$ cat config.mk
export PLATFORM = ihp-sg13g2
export DESIGN_NAME = fast_control_monitor
export DESIGN_NICKNAME = d
export VERILOG_FILES = /design/src/rtl/fast_control_monitor.sv
export SDC_FILE = /design/constraint.sdc
export NUM_CORES = 1
export LEC_CHECK = 0
export BUFFER_PORTS_ARGS = -buffer_cell sg13g2_buf_4
export CORE_ASPECT_RATIO = 0.7
export CORE_MARGIN = 20
export CORE_UTILIZATION = 61
export CTS_CLUSTER_DIAMETER = 60
export DETAILED_ROUTE_END_ITERATION = 10
export GPL_TIMING_DRIVEN = 0
export MAX_ROUTING_LAYER = Metal4
export PLACE_DENSITY_LB_ADDON = 0.12
export SYNTH_ARGS = -nofsm -noshare
export SYNTH_HDL_FRONTEND = slang
export SYNTH_SLANG_ARGS = --single-unit
$ cat constraint.sdc
create_clock -name clk_in -period 2.7 [get_ports clk_in]
set_input_delay 0.27 -clock clk_in [delete_from_list [all_inputs] [get_ports clk_in]]
set_output_delay 0.27 -clock clk_in [all_outputs]
set_load 0.05 [all_outputs]
$ cat src/rtl/fast_control_monitor.sv
// ---------------------------------------------------------------------------
// fast_control_monitor
//
// Front-end receiver for the ngCCM fast-control lines (QIE reset and WTE),
// clocked by the recovered LHC clock. It locks to the orbit by measuring the
// QIE-reset period, reports the bunch-crossing position, orbit and WTE counts
// and the WTE phase within the orbit. It also counts period errors and WTE
// phase errors so the emulator's fast-control output can be validated.
//
// Ports:
//   clk_in          in   fast-control clock
//   reset_in        in   asynchronous active-high reset
//   qie_reset_in    in   QIE reset line, active high, synchronous to clk_in
//   wte_in          in   WTE line, active high, synchronous to clk_in
//   clear_in        in   synchronous clear of the statistics counters
//   locked          out  high while the FSM is in the locked state
//   bx_count        out  clocks since the last QIE-reset edge (saturating)
//   orbit_count     out  good orbits seen while locked (wraps)
//   wte_count       out  WTE rising edges seen (wraps)
//   wte_phase       out  bx_count captured at the last WTE edge
//   orbit_err_count out  period / missing-reset errors (saturates at 255)
//   wte_err_count   out  WTE phase errors while locked (saturates at 255)
// ---------------------------------------------------------------------------
module fast_control_monitor #(
    parameter int ORBIT_LEN  = 3564,
    parameter int WTE_OFFSET = 100,
    parameter int LOCK_COUNT = 4,
    parameter int BX_W       = 12
) (
    input  logic            clk_in,
    input  logic            reset_in,
    input  logic            qie_reset_in,
    input  logic            wte_in,
    input  logic            clear_in,
    output logic            locked,
    output logic [BX_W-1:0] bx_count,
    output logic [15:0]     orbit_count,
    output logic [15:0]     wte_count,
    output logic [BX_W-1:0] wte_phase,
    output logic [7:0]      orbit_err_count,
    output logic [7:0]      wte_err_count
);

    // -----------------------------------------------------------------------
    // Constants
    // -----------------------------------------------------------------------
    localparam int GOOD_W = $clog2(LOCK_COUNT + 1);

    localparam logic [BX_W-1:0]   BX_MAX    = '1;
    // bx_count value seen in the cycle of a correctly spaced QIE rise
    localparam logic [BX_W-1:0]   BX_LAST   = BX_W'(ORBIT_LEN - 1);
    localparam logic [BX_W-1:0]   BX_WTE    = BX_W'(WTE_OFFSET);
    localparam logic [GOOD_W-1:0] GOOD_LOCK = GOOD_W'(LOCK_COUNT);
    localparam logic [GOOD_W-1:0] GOOD_ONE  = GOOD_W'(1);
    localparam logic [7:0]        ERR_MAX   = 8'hFF;

    typedef enum logic [1:0] {
        ST_SEARCH  = 2'd0,
        ST_ACQUIRE = 2'd1,
        ST_LOCKED  = 2'd2
    } state_t;

    // -----------------------------------------------------------------------
    // Signals
    // -----------------------------------------------------------------------
    logic        qie_s;
    logic        qie_s_d;
    logic        wte_s;
    logic        wte_s_d;
    logic        qie_rise;
    logic        wte_rise;

    state_t      state;
    state_t      state_next;
    logic [GOOD_W-1:0] good_cnt;
    logic [GOOD_W-1:0] good_next;

    logic        period_good;
    logic        orbit_inc;
    logic        orbit_err;
    logic        wte_err;

    // -----------------------------------------------------------------------
    // Input registering and rising-edge detection
    //
    // The first register samples the line, the second holds the previous
    // sample. A rise is therefore visible in the cycle after the line is
    // first sampled high, and every consequence of it lands on the next
    // clock edge. A held level yields a single rise.
    // -----------------------------------------------------------------------
    // NOTE: every register, including the edge-detect stages, is cleared by
    // the asynchronous reset so no stale edge can fire right after release.
    always_ff @(posedge clk_in or posedge reset_in) begin
        if (reset_in) begin
            qie_s   <= 1'b0;
            qie_s_d <= 1'b0;
            wte_s   <= 1'b0;
            wte_s_d <= 1'b0;
        end else begin
            // NOTE: non-blocking assignments make qie_s_d take the old qie_s,
            // giving a true one-cycle delay stage.
            qie_s   <= qie_reset_in;
            qie_s_d <= qie_s;
            wte_s   <= wte_in;
            wte_s_d <= wte_s;
        end
    end

    assign qie_rise = qie_s & ~qie_s_d;
    assign wte_rise = wte_s & ~wte_s_d;

    // Measured period at a rise is bx_count + 1, so a good period is the
    // rise arriving while bx_count sits at ORBIT_LEN - 1.
    assign period_good = (bx_count == BX_LAST);

    // -----------------------------------------------------------------------
    // Bunch-crossing counter: restarts on every QIE rise regardless of FSM
    // state, otherwise counts up and sticks at all-ones.
    // -----------------------------------------------------------------------
    always_ff @(posedge clk_in or posedge reset_in) begin
        if (reset_in) begin
            bx_count <= '0;
        end else if (qie_rise) begin
            bx_count <= '0;
        end else if (bx_count != BX_MAX) begin
            bx_count <= bx_count + 1'b1;
        end
    end

    // -----------------------------------------------------------------------
    // Orbit-lock FSM: state register
    // -----------------------------------------------------------------------
    always_ff @(posedge clk_in or posedge reset_in) begin
        if (reset_in) begin
            state    <= ST_SEARCH;
            good_cnt <= '0;
        end else begin
            state    <= state_next;
            good_cnt <= good_next;
        end
    end

    // -----------------------------------------------------------------------
    // Orbit-lock FSM: next state and per-cycle event strobes
    // -----------------------------------------------------------------------
    always_comb begin
        // NOTE: defaults first so every path assigns every output and no
        // latch is inferred.
        state_next = state;
        good_next  = good_cnt;
        orbit_inc  = 1'b0;
        orbit_err  = 1'b0;

        case (state)
            ST_SEARCH: begin
                if (qie_rise) begin
                    state_next = ST_ACQUIRE;
                    good_next  = '0;
                end
            end

            ST_ACQUIRE: begin
                if (qie_rise) begin
                    if (period_good) begin
                        good_next = good_cnt + GOOD_ONE;
                        if (good_next == GOOD_LOCK) begin
                            state_next = ST_LOCKED;
                        end
                    end else begin
                        good_next = '0;
                    end
                end else if (bx_count == BX_MAX) begin
                    // No QIE reset for a whole counter range: start over.
                    state_next = ST_SEARCH;
                end
            end

            ST_LOCKED: begin
                if (qie_rise) begin
                    if (period_good) begin
                        orbit_inc = 1'b1;
                    end else begin
                        orbit_err  = 1'b1;
                        state_next = ST_ACQUIRE;
                        good_next  = '0;
                    end
                end else if (bx_count == BX_LAST) begin
                    // The expected reset is absent: the error lands on the
                    // same edge on which bx_count steps to ORBIT_LEN, and the
                    // counter keeps running.
                    orbit_err  = 1'b1;
                    state_next = ST_ACQUIRE;
                    good_next  = '0;
                end
            end

            default: begin
                state_next = ST_SEARCH;
                good_next  = '0;
            end
        endcase
    end

    assign locked = (state == ST_LOCKED);

    // A WTE edge is judged against the pre-update bx_count, so a WTE that
    // coincides with a QIE rise reports the last position of the old orbit.
    assign wte_err = wte_rise && (state == ST_LOCKED) && (bx_count != BX_WTE);

    // -----------------------------------------------------------------------
    // Statistics counters. clear_in takes priority over any increment in the
    // same cycle and leaves the FSM and bx_count untouched.
    // -----------------------------------------------------------------------
    always_ff @(posedge clk_in or posedge reset_in) begin
        if (reset_in) begin
            orbit_count     <= '0;
            wte_count       <= '0;
            wte_phase       <= '0;
            orbit_err_count <= '0;
            wte_err_count   <= '0;
        end else if (clear_in) begin
            orbit_count     <= '0;
            wte_count       <= '0;
            wte_phase       <= '0;
            orbit_err_count <= '0;
            wte_err_count   <= '0;
        end else begin
            if (orbit_inc) begin
                orbit_count <= orbit_count + 16'd1;
            end

            if (orbit_err && (orbit_err_count != ERR_MAX)) begin
                orbit_err_count <= orbit_err_count + 8'd1;
            end

            if (wte_rise) begin
                wte_count <= wte_count + 16'd1;
                wte_phase <= bx_count;
            end

            if (wte_err && (wte_err_count != ERR_MAX)) begin
                wte_err_count <= wte_err_count + 8'd1;
            end
        end
    end

endmodule

Yosys cells after proc, flatten, opt, wreduce, memory -nomap -nowiden
Index checks and enable logic that the tools add are counted.
{"block": "totals", "ff_bits": 81, "latchBits": 0, "ramBits": 0, "mem_bits_ro": 0, "in_bits": 5, "n_memories": 0}
{"block": "classes", "addsub": 6, "mul": 0, "n_div": 0, "order_cmp": 0, "n_eq_ne": 16, "n_shift": 0, "mux": 34, "bitwise": 4, "n_reduce_logical": 12}
{"operator": "$mux 16", "count": 4}
{"operator": "$mux 12", "count": 4}
{"operator": "$add 16x1->16 const B", "count": 2}
{"operator": "$mux 8", "count": 4}
{"operator": "$eq 12x12->1 const B", "count": 2}
{"operator": "$mux 3", "count": 6}
{"operator": "$add 8x1->8 const B", "count": 2}
{"operator": "$mux 2", "count": 8}
{"operator": "$ne 8x8->1 const B", "count": 2}
{"operator": "$add 12x1->12 const B", "count": 1}
{"operator": "$ne 12x12->1 const B", "count": 1}
{"operator": "$ne 12x7->1 const B", "count": 1}
{"operator": "$ne 3x3->1 const B", "count": 4}
{"operator": "$reduce_bool 2->1", "count": 5}
{"operator": "$pmux 3 s3", "count": 1}
{"operator": "$mux 1", "count": 6}
{"operator": "$pmux 2 s3", "count": 1}
{"operator": "$reduce_and 6->1", "count": 1}
{"operator": "$logic_and 1x1->1", "count": 4}
{"operator": "$ne 2x2->1 const B", "count": 2}
{"operator": "$reduce_and 4->1", "count": 1}
{"operator": "$add 3x1->3 const B", "count": 1}
{"operator": "$eq 3x3->1 const B", "count": 1}
{"operator": "$ne 3x1->1 const B", "count": 1}
{"operator": "5 further kinds", "count": 7}

Depth between registers and ports, before layout
Gate-level depths: netlist (run 1).
{"block": "logic_depth", "ltp_word": 7, "depth_mapped": 9, "mapped_depth_nobuf": 6}

Worst setup path before layout (run 1)
OpenSTA, ideal clock, no wires.
{"block": "synth_timing", "path_type": "register to register", "start": "register bx_count[0]", "end": "register orbit_err_count[5]", "setup_time_ns": 0.122, "t_arrival_ns": 1.322, "required_time_ns": 2.578, "setup_slack_ns": 1.256, "path_stages_with_launch": 8, "n_path_buf": 2, "cell_sequence": "dfrbpq_1 buf_8 nand2_2 nor4_2 buf_4 nand4_1 a21oi_1 mux2_1"}
{"block": "synth_between", "elab_chain_len": 6, "word_cells_on_any_way": 7, "classes_between": "eq/ne (1); mux (4); reduce/logical (2)"}
{"item": "from (decl)", "line": "36", "source": "output logic [BX_W-1:0] bx_count,"}
{"item": "from (signal assigned)", "line": "126", "source": "bx_count <= bx_count + 1'b1;"}
{"item": "$eq 12x12->1 *", "line": "114, 187"}
{"item": "$mux 1 (on tied branches)", "line": "187, 180"}
{"item": "$mux 1 *", "line": "179", "source": "if (qie_rise) begin"}
{"item": "$mux 1 *", "line": "154", "source": "case (state)"}
{"item": "$logic_and 1x1->1 *", "line": "232", "source": "if (orbit_err && (orbit_err_count != ERR_MAX)) begin"}
{"item": "$reduce_bool 2->1 (no source line) *"}
{"item": "to (signal assigned)", "line": "233", "source": "orbit_err_count <= orbit_err_count + 8'd1;"}
{"item": "to (decl)", "line": "40", "source": "output logic [7:0] orbit_err_count,"}
Mark *: on every way between the ends. The rest lies on a longest branch, timed or not.
A chain may end at the register's enable or synchronous reset.

Final worst setup path (run 1)
{"block": "layout_timing", "start": "register state[1]", "end": "register orbit_count[11]"}
{"block": "layout_between", "elab_chain_len": 3}
{"item": "from (decl)", "line": "73", "source": "state_t state;"}
{"item": "from (signal assigned)", "line": "138", "source": "state <= state_next;"}
{"item": "$eq 2x2->1", "line": "154"}
{"item": "$mux 1", "line": "154"}
{"item": "$reduce_bool 2->1 (no source line)"}
{"item": "to (signal assigned)", "line": "229", "source": "orbit_count <= orbit_count + 16'd1;"}
{"item": "to (decl)", "line": "37", "source": "output logic [15:0] orbit_count,"}
Every way passes these cells.

==> results.py, run 1 <==
metrics = {
    "outcome": {
        "status": "complete, but fails checks",
        "failed_checks": "max-fanout violations",
    },
    "floorplan": {
        "rows": 24,
        "die_x_um": 175,
        "initial_utilization": 0.635,
        "design.core.area_um2": 12200,
        "dieArea_um2": 23500,
        "die_y_um": 134,
        "pin_count": 78,
        "tapCellCount": 0,
    },
    "clocking": {
        "cts.sinks": 81,
        "cts_max_level": 4,
        "clk_path_buf_depth": 2,
        "cts_buffers": 17,
        "root_buffer": "buf_4",
        "post-cts-setup-buffers": 0,
        "clkLatencyLatePin_ps": 330,
        "cts_tree": "built",
        "clk_pin_slew_ps": 30,
    },
    "sta": {
        "drv_fanout": 1,
        "worst_hold_slack_ps": 208,
        "min_period_over_period": 0.669,
        "worst_slack_ps": 893,
        "worst_pin_slew_ps": 421,
        "final.setup.tns_ps": 0,
        "fin_crit_ps": 1810,
        "slew_violations": 0,
        "hold_viol_final": 0,
        "clock_skew_ps": 4.15,
        "timing.slew.headroom": 0.832,
        "setup_violations": 0,
        "clock.fmax_mhz": 554,
        "rsz0062_at_grt": "no",
    },
    "logic_synthesis": {
        "netlist_area_um2": 7750,
        "syn_area_per_cell_um2": 16.7,
        "synth_comb_area_leader": "simple AND/OR/NAND/NOR gates",
        "ys_ff_latch": 81,
        "synth_compound_area_frac": 0.0972,
        "synthMuxAreaShare": 0.0211,
        "synthesis.nets": 469,
        "yosys_warnings": 1,
        "synthXorXnorAreaFrac": 0.0562,
        "synth_cell_type_count": 32,
        "syn-instance-count": 464,
        "synth-simple-area-share": 0.257,
        "seq_area_frac_synth": 0.512,
    },
    "layout": {
        "finalNetCount": 599,
        "drive_gt1_frac": 0.194,
        "multi_input_comb_area_um2": 3340,
        "regArea_um2": 3970,
        "fin_cells": 607,
        "final_cell_mix": "81 x buf_4, 81 x dfrbpq_1, 54 x buf_1",
        "fillers": 500,
        "n_antenna_cell": 0,
        "area_growth_pct": 23.9,
    },
    "placement": {
        "dp_cells": 573,
        "io_buffers": 76,
        "gp_routability_congestion": 0.618,
        "place_ws_ps": 904,
        "dp_hpwl_um": 12600,
    },
    "drt": {
        "drc": 0,
        "initialDrtViolationCount": 279,
        "firstDrtPassIters": 4,
        "wirelength_um": 16000,
        "ant_nets": 0,
        "via_per_inst": 6.23,
        "routedWlPerCell_um": 26.3,
        "vias": 3781,
    },
    "global_route": {
        "grt_pass1_wl_um": 25100,
        "grt_overflow_total": 0,
        "grt_antenna_before_repair": 0,
        "grt_pass1_vias": 3832,
        "grt_start_max_net_pins": 17,
        "grt_use_total": 0.131,
    },
    "run": {
        "cap_viol_max_count": 0,
    },
    "setup_path": {
        "cp.required_ps": 2900,
        "r2r_slack_ps": 890,
        "arrival_ps": 2010,
        "criticalPathCategory": "register to register",
        "crit_path_end_kind": "register",
        "critPathMaxFanout": 8,
        "worstSetupStartpointType": "register",
    },
    "power": {
        "leakage_nw": 233,
        "power_density_nw_per_um2": 272,
        "peakVddDrop_uv": 3330,
    },
    "min_path": {
        "worst_hold_path_type": "input port to register",
    },
}
## Yosys cell counts
master    number  area (um2)
nand3_1       22         200
nor2_1        47         341
and3_1         6        76.2
nor4_2         3        65.3
buf_4          4        58.1
dfrbpq_1      81        3970
a21oi_1       37         336
nand3b_1       2        25.4
nor4_1         5        54.4
a21oi_2        4        58.1
nor2b_1       13         118
mux2_1         9         163
nand4_1       24         261
xnor2_1       11         160
o21ai_1       16         145
nand2_1       46         334
nor3_1         7        63.5
xor2_1        19         276
buf_1         21         152
nor3_2         1        16.3
a21o_1        10         127
or3_1          5        63.5
nand2b_1       9        81.6
nand2b_2       2        29.0
and4_1         7         102
buf_8          2        47.2
and2_1        15         136
inv_1         20         109
a221oi_1       6        87.1
or2_1          1        9.07
buf_2          8        72.6
nand2_2        1        10.9
## area by class of cell
| class | count | share of cell area |
|---|---|---|
| Multi-Input combinational cell | 328 | 0.348 |
| Buffer | 35 | 0.0344 |
| Timing Repair Buffer | 111 | 0.143 |
| Clock inverter | 15 | 0.00851 |
| Clock buffer | 17 | 0.0408 |
| Sequential cell | 81 | 0.414 |
| Inverter | 20 | 0.0113 |
## routing by layer
layer	global-route usage	wire, um	vias up
Metal2	0.227	7870	1745
Metal4	0.000595	629	0
Metal1	-	-	1920
Metal3	0.155	7470	116
Metal5	-	0	-
## sequential cells by signal, indices dropped and copies added, names as in the netlist
name and cells:
bx_count 12, good_cnt 3, orbit_count 16, orbit_err_count 8
qie_s 1, qie_s_d 1, state 2, wte_count 16
wte_err_count 8, wte_phase 12, wte_s 1, wte_s_d 1
## through the flow
step / util / power, mW / instance area [um2]
CTS: 0.784 / 2.62 / 9560
global placement: 0.726 / 1.83 / 8850
detailed placement: 0.745 / 1.84 / 9090
global route: 0.787 / 2.68 / 9590
floorplan: - / 1.78 / 7750
finish: 0.787 / 2.61 / 9590
## path summary, 6_finish.rpt
kind	end	startpoint	cells after the start
min reg2reg	wte_s_d	wte_s	0
min	orbit_err_count[5]	clear_in	3
max	orbit_count[11]	state[1]	10
max in group asynchronous	orbit_err_count[2]	reset_in	6
min in group asynchronous	state[1]	reset_in	4
max reg2reg	orbit_count[11]	state[1]	10
## worst max-delay path, stage by stage (launching register included)
cell and delay [ps]:
dfrbpq_1 190, buf_8 70, buf_1 170, nand2b_2 70, buf_4 100, nor4_2 330
nand4_1 220, buf_4 120, buf_1 140, or3_1 170, a21oi_2 80
## where the power goes
part | internal (mW) | switching [mW]
Combinational | 0.0563 | 0.110
Sequential | 1.65 | 0.0114
Clock | 0.463 | 0.323
## timing repair
action | 4_1_cts | 5_1_grt
hold endpoints to repair | 0 | 2
gates resized for setup | 0 | 0
hold buffers | 0 | 2
## cells by family (layout without fill, tap and decap cells)
| kind of cell | count (synthesis) | after routing |
|---|---|---|
| AND/OR/NAND/NOR | 216 | 216 |
| flip-flops | 81 | 81 |
| AO/OA/AOI/OAI | 73 | 73 |
| buffers and inverters | 55 | 198 |
| XOR/XNOR | 30 | 30 |
| multiplexers | 9 | 9 |
Note: power is estimated with default switching activity, not from simulation.
==> run 2: changes to the inputs <==
CORE_UTILIZATION = 51   (was 61)
clock period = 1.6 ns   (was 2.7 ns; I/O delays follow)
==> run 2 against run 1 <==
  * The run still ends with max-fanout violations unresolved
  * Setup slack got worse by 810 ps
  * Worst hold slack got worse by 73 ps
  * Sequential power rose by 69%
  * Critical path depth fell by 1
  * Critical path type unchanged
  * Critical endpoint is now orbit_err_count[1]
  * Largest cell class unchanged
  * Highest routed layer unchanged
==> results.py, run 2 (same netlist as run 1, synthesis figures left out) <==
metrics = {
    "sta": {
        "drv_fanout": 1,
        "setup_violations": 0,
        "worst_pin_slew_ps": 399,
        "rsz0062_at_grt": "no",
        "worst_hold_slack_ps": 135,
        "min_period_over_period": 0.950,
        "clock.fmax_mhz": 658,
        "worst_slack_ps": 79.8,
        "timing.slew.headroom": 0.841,
        "fin_crit_ps": 1520,
        "clock_skew_ps": 12.5,
        "slew_violations": 0,
        "hold_viol_final": 0,
    },
    "power": {
        "power_density_nw_per_um2": 528,
        "swShare": 0.169,
        "pwr-share-seq": 0.530,
        "comb_power_share": 0.053,
        "netSwitchingPower_mw": 0.896,
        "p_clk_frac": 0.417,
        "leakage_nw": 349,
        "peakVddDrop_uv": 9610,
        "fin_total_pwr_mw": 5.30,
        "p_int_mw": 4.41,
    },
    "placement": {
        "dp_hpwl_um": 12400,
        "dp_cells": 573,
        "gp_routability_congestion": 0.643,
        "io_buffers": 76,
        "place_ws_ps": -203,
    },
    "drt": {
        "routedWlPerCell_um": 26.4,
        "metal3WireLength_um": 7650,
        "wirelength_um": 16200,
        "initialDrtViolationCount": 225,
        "ant_nets": 0,
        "drc": 0,
        "wl_metal4_um": 383,
        "firstDrtPassIters": 4,
        "drt-metal2-wl_um": 8160,
        "via_per_inst": 6.03,
        "vias": 3695,
    },
    "setup_path": {
        "critPathMaxFanout": 8,
        "arrival_ps": 1700,
        "critPathCapture": "orbit_err_count[1]",
        "slowest_stage": "mux2_1",
        "rr_startpoint": "bx_count[9]",
        "r2r_slack_ps": 80,
        "path_common_cell": "buf_2",
        "startpoint": "bx_count[9]",
        "critPathBufInv": 4,
        "criticalPathCategory": "register to register",
        "rr_worst_depth": 9,
        "slowest_delay_ps": 200,
        "reg2reg_to": "orbit_err_count[1]",
        "worstPathCellList": "buf_4 -> nand2b_2 -> nor4_2 -> buf_2 -> and2_1 -> buf_2 -> buf_2 -> mux2_1 -> mux2_1",
        "cp.required_ps": 1780,
        "crit_path_end_kind": "register",
        "worstSetupStartpointType": "register",
        "cp.depth": 9,
        "path_delay_family": "buffers and inverters",
    },
    "clocking": {
        "cts_max_level": 4,
        "root_buffer": "buf_8",
        "clk_pin_slew_ps": 30,
        "clkLatencyLatePin_ps": 300,
        "cts_tree": "built",
        "cts.sinks": 81,
        "clk_path_buf_depth": 2,
        "cts_buffers": 17,
    },
    "global_route": {
        "grt_use_total": 0.118,
        "grt_antenna_before_repair": 0,
        "grt_overflow_total": 0,
        "grt_pass1_wl_um": 25700,
        "grt_start_max_net_pins": 17,
        "grt_pass1_vias": 3846,
    },
    "floorplan": {
        "die_x_um": 187,
        "initial_utilization": 0.537,
        "tapCellCount": 0,
        "die_y_um": 143,
        "pin_count": 78,
        "dieArea_um2": 26800,
        "rows": 26,
        "design.core.area_um2": 14400,
    },
    "layout": {
        "area_growth_pct": 29.7,
        "final_core_util": 0.696,
        "finalNetCount": 605,
        "final_cell_mix": "82 x buf_4, 79 x dfrbpq_1, 52 x buf_1",
        "reg_top3": "orbit_count: 16 flops, wte_count: 16 flops",
        "final_common_cell": "buf_4",
        "drive_gt1_frac": 0.212,
        "fin_cells": 613,
        "fillers": 684,
        "n_antenna_cell": 0,
    },
    "min_path": {
        "worst_hold_path_type": "input port to register",
        "worstHoldStart": "clear_in",
    },
    "outcome": {
        "status": "complete, but fails checks",
        "failed_checks": "max-fanout violations",
    },
    "run": {
        "cap_viol_max_count": 0,
    },
}
==> run 2: cell count changes in the layout (fill, tap and decap cells not counted) <==
cell / before / now
a21oi_1: 37 / 36
inv_1: 35 / 34
buf_16: 0 / 16
inv_2: 0 / 1
buf_4: 81 / 82
dfrbpq_1: 81 / 79
dfrbpq_2: 0 / 2
buf_1: 54 / 52
a21oi_2: 4 / 5
buf_8: 18 / 4
buf_2: 8 / 13
==> run 2: worst min-delay path by stage <==
stage | to | slack [ps] | cells past startpoint
after floorplan | qie_s | 190 | 0
after global placement | qie_s_d | 210 | 0
after detailed placement | qie_s_d | 210 | 0
after CTS | orbit_err_count[1] | 130 | 3
after global routing | orbit_err_count[1] | 150 | 3
final | orbit_err_count[1] | 130 | 3
==> run 2: what timing repair did <==
item / in CTS / in global routing
resized for setup: 3 / 10
setup buffers: 3 / 4
endpoints found under the setup margin: 17 / 22
cloned: 0 / 0
endpoints found under the hold margin: 2 / 0
pin swaps: 3 / 6
hold buffers: 2 / 0
==> run 2: layer usage <==
metal   up-vias  part of all wire  track usage
Metal5        -                 0            -
Metal3       75              0.47        0.140
Metal1     1935                 -            -
Metal4        0             0.024     0.000175
Metal2     1685              0.50        0.205
==> run 2: layout make-up <==
cell class              instances  area (um2)  area share
inverters                      20         111      0.0110
clock inverters                15        81.6     0.00813
flip-flops and latches         81        3970       0.395
multi-input cells             328        3340       0.333
clock buffers                  17         749      0.0746
repair buffers                118        1450       0.145
plain buffers                  34         336      0.0334
==> run 2: worst min-delay path, stage by stage <==
cell and delay (ps):
buf_1 80, nor2_1 50, mux2_1 100
==> run 2: power by group through the flow <==
stage	sequential [mW]	clock [mW]	combinational, mW
final	2.81	2.21	0.281
after global routing	2.81	2.32	0.301
after CTS	2.80	2.24	0.283
after detailed placement	2.82	0	0.278
after global placement	2.83	0	0.257
after floorplan	2.88	0	0.119
==> run 2: stage by stage <==
step / area, um2 / TNS [ps]
floorplan: 7750 / 0
global placement: 8850 / 0
detailed placement: 9090 / -1810
CTS: 9980 / 0
global route: 10000 / 0
finish: 10000 / 0
==> run 3: changes to the inputs <==
ABC_AREA = 1   (was unset)
BUFFER_PORTS_ARGS = -buffer_cell sg13g2_buf_2   (was -buffer_cell sg13g2_buf_4)
CORE_UTILIZATION = 50   (was 51)
==> run 3 against run 2 <==
  * Area after synthesis shrank 6.3%
  * Die area shrank 3.3%
  * Sequential cell count is the same
  * Largest power group unchanged
  * The run still ends with max-fanout violations unresolved
  * Fmax grew 2.6%
==> results.py, run 3 <==
metrics = {
    "outcome": {
        "failed_checks": "max-fanout violations",
        "status": "complete, but fails checks",
    },
    "sta": {
        "worst_pin_slew_ps": 275,
        "drv_fanout": 1,
        "slew_violations": 0,
        "worst_hold_slack_ps": 174,
        "worst_slack_ps": 119,
        "fin_crit_ps": 1480,
        "clock.fmax_mhz": 675,
        "final.setup.tns_ps": 0,
        "hold_viol_final": 0,
        "min_period_over_period": 0.926,
        "timing.slew.headroom": 0.890,
        "clock_skew_ps": 3.30,
        "setup_violations": 0,
    },
    "min_path": {
        "whs_path_depth": 5,
        "min_to": "orbit_err_count[6]",
        "worstHoldStart": "clear_in",
        "worst_hold_path_type": "input port to register",
    },
    "layout": {
        "area_growth_pct": 25.2,
        "fillers": 663,
        "drive_gt1_frac": 0.220,
        "n_antenna_cell": 0,
        "postLayoutCellArea_um2": 9090,
        "final_cell_mix": "93 x inv_1, 79 x buf_2, 74 x dfrbpq_1",
        "reg_top3": "orbit_count: 16 flops, wte_count: 16 flops",
        "final_common_cell": "inv_1",
        "finalNetCount": 616,
    },
    "setup_path": {
        "reg2reg_to": "orbit_err_count[2]",
        "path_delay_family": "simple AND/OR/NAND/NOR gates",
        "crit_path_end_kind": "register",
        "slowest_stage": "dfrbpq_2",
        "worstSetupStartpointType": "register",
        "rr_worst_depth": 14,
        "cp.required_ps": 1760,
        "path_common_cell": "nand2_1",
        "critPathMaxFanout": 8,
        "criticalPathCategory": "register to register",
        "rr_startpoint": "orbit_err_count[0]",
        "worstPathCellList": "nand2_1 -> inv_1 -> nand2_1 -> inv_1 -> nand2_1 -> inv_1 -> nand2_2 -> nor3_2 -> nand2_1 -> nand3_1 -> nand2_2 -> buf_4 -> buf_2 -> o21ai_1",
        "r2r_slack_ps": 120,
        "critPathBufInv": 5,
        "arrival_ps": 1640,
        "slowest_delay_ps": 200,
    },
    "logic_synthesis": {
        "synth_cell_type_count": 24,
        "yosysMostFrequentCell": "dfrbpq_1",
        "syn_area_per_cell_um2": 15.0,
        "netlist.area_leader.share": 0.547,
        "netlist_area_um2": 7260,
        "netlist_top_cells_count": "81 x dfrbpq_1, 79 x inv_1, 68 x nand2_1",
        "synthMuxAreaShare": 0,
        "synth.area.top_cells": "dfrbpq_1 55%, nand2_1 6.8%, inv_1 5.9%",
        "seq_area_frac_synth": 0.547,
        "synth_compound_area_frac": 0.0762,
        "ys_ff_latch": 81,
        "ys_dominant_reg_cell": "dfrbpq_1",
        "synth_top_cell_by_area": "dfrbpq_1",
        "syn-instance-count": 485,
        "synth_comb_area_leader": "simple AND/OR/NAND/NOR gates",
        "synthXorXnorAreaFrac": 0.0120,
        "synthesis.nets": 490,
        "yosys_warnings": 1,
        "synth-simple-area-share": 0.292,
    },
    "placement": {
        "place_ws_ps": -66.5,
        "dp_hpwl_um": 11500,
        "gp_routability_congestion": 0.619,
        "placed_area_um2": 8130,
        "io_buffers": 77,
    },
    "drt": {
        "firstDrtPassIters": 4,
        "drc": 0,
        "via_per_inst": 5.74,
        "routedWlPerCell_um": 24.0,
        "wirelength_um": 15000,
        "vias": 3580,
        "metal3WireLength_um": 6790,
        "ant_nets": 0,
        "drt-metal2-wl_um": 7920,
        "initialDrtViolationCount": 183,
        "route.top_layer_used": "Metal4",
        "wl_metal4_um": 281,
    },
    "clocking": {
        "cts_max_level": 4,
        "clk_pin_slew_ps": 30,
        "cts.sinks": 81,
        "clk_path_buf_depth": 2,
        "cts_buffers": 17,
        "cts_tree": "built",
        "root_buffer": "buf_8",
        "clkLatencyLatePin_ps": 290,
    },
    "power": {
        "p_int_mw": 4.41,
        "swShare": 0.172,
        "leakage_nw": 341,
        "power_density_nw_per_um2": 586,
        "comb_power_share": 0.052,
        "p_clk_frac": 0.413,
        "pwr-share-seq": 0.535,
        "peakVddDrop_uv": 7590,
        "netSwitchingPower_mw": 0.916,
    },
    "global_route": {
        "grt_pass1_wl_um": 23200,
        "grt_pass1_vias": 3539,
        "grt_use_total": 0.109,
        "grt_overflow_total": 0,
        "grt_antenna_before_repair": 0,
        "grt_start_max_net_pins": 17,
    },
    "run": {
        "cap_viol_max_count": 0,
    },
    "floorplan": {
        "die_y_um": 141,
        "pin_count": 78,
        "dieArea_um2": 25900,
        "tapCellCount": 0,
        "die_x_um": 184,
        "initial_utilization": 0.535,
        "design.core.area_um2": 13600,
        "rows": 25,
    },
}
-- run 3: cell types whose count changed after synthesis, moves of 12 or more --
cell	before	now
buf_1	21	8
nand4_1	24	10
o21ai_1	16	44
nor3_1	7	39
nand2_1	46	68
a21oi_1	37	17
xor2_1	19	2
inv_1	20	79
nor2_1	47	59
-- run 3: worst max path at each step --
stage | depth (start not counted) | start | slack (ps) | end
CTS | 12 | bx_count[7] | 20 | orbit_err_count[3]
global route | 12 | bx_count[10] | -10 | orbit_err_count[3]
detailed placement | 12 | bx_count[10] | -70 | orbit_err_count[3]
floorplan | 10 | bx_count[0] | 170 | bx_count[7]
global placement | 2 | reset_in | 150 | wte_count[4]
finish | 14 | orbit_err_count[0] | 120 | orbit_err_count[2]
-- run 3: power by group through the flow --
stage | Combinational [mW] | Sequential [mW] | Clock [mW]
after floorplan | 0.126 | 2.92 | 0
after CTS | 0.276 | 2.84 | 2.23
after global routing | 0.300 | 2.85 | 2.31
after global placement | 0.251 | 2.87 | 0
final | 0.276 | 2.85 | 2.20
after detailed placement | 0.271 | 2.87 | 0
-- run 3: cell families after synthesis --
| logic type | after synthesis |
|---|---|
| simple gates | 246 |
| flops | 81 |
| buf+inv | 91 |
| xor+xnor | 6 |
| compound gates | 61 |
-- run 3: repair_timing --
| item | in CTS | in global routing |
|---|---|---|
| pin swaps | 0 | 5 |
| setup buffers | 0 | 5 |
| endpoints found under the hold margin | 2 | 0 |
| setup endpoints to repair | 4 | 22 |
| hold buffers | 2 | 0 |
| resized for setup | 2 | 13 |
-- run 3: stage by stage --
step	utilization	instances	total power, mW
6_report	0.670	624	5.32
5_1_grt	0.670	624	5.46
4_1_cts	0.663	619	5.35
3_5_place_dp	0.599	585	3.14
3_3_place_gp	0.587	562	3.12
2_1_floorplan	-	485	3.04
-- run 3: final cells by class --
type	count	area [um2]	area share
multi-input cells	313	2790	0.307
flip-flops and latches	81	3980	0.438
plain buffers	10	87.1	0.00958
repair buffers	107	953	0.105
clock buffers	17	749	0.0825
clock inverters	15	81.6	0.00899
inverters	81	446	0.0491
-- run 3: worst register-to-register path, stage delays in order (launching register included) --
cell,delay (ps)
dfrbpq_2,200
nand2_1,60
inv_1,70
nand2_1,60
inv_1,60
nand2_1,50
inv_1,70
nand2_2,80
nor3_2,130
nand2_1,80
nand3_1,70
nand2_2,70
buf_4,100
buf_2,120
o21ai_1,120
-- run 3: per-layer routing --
metal,up-vias,track usage
Metal1,1877,-
Metal2,1635,0.192
Metal3,68,0.129
Metal4,0,0
Metal5,-,-
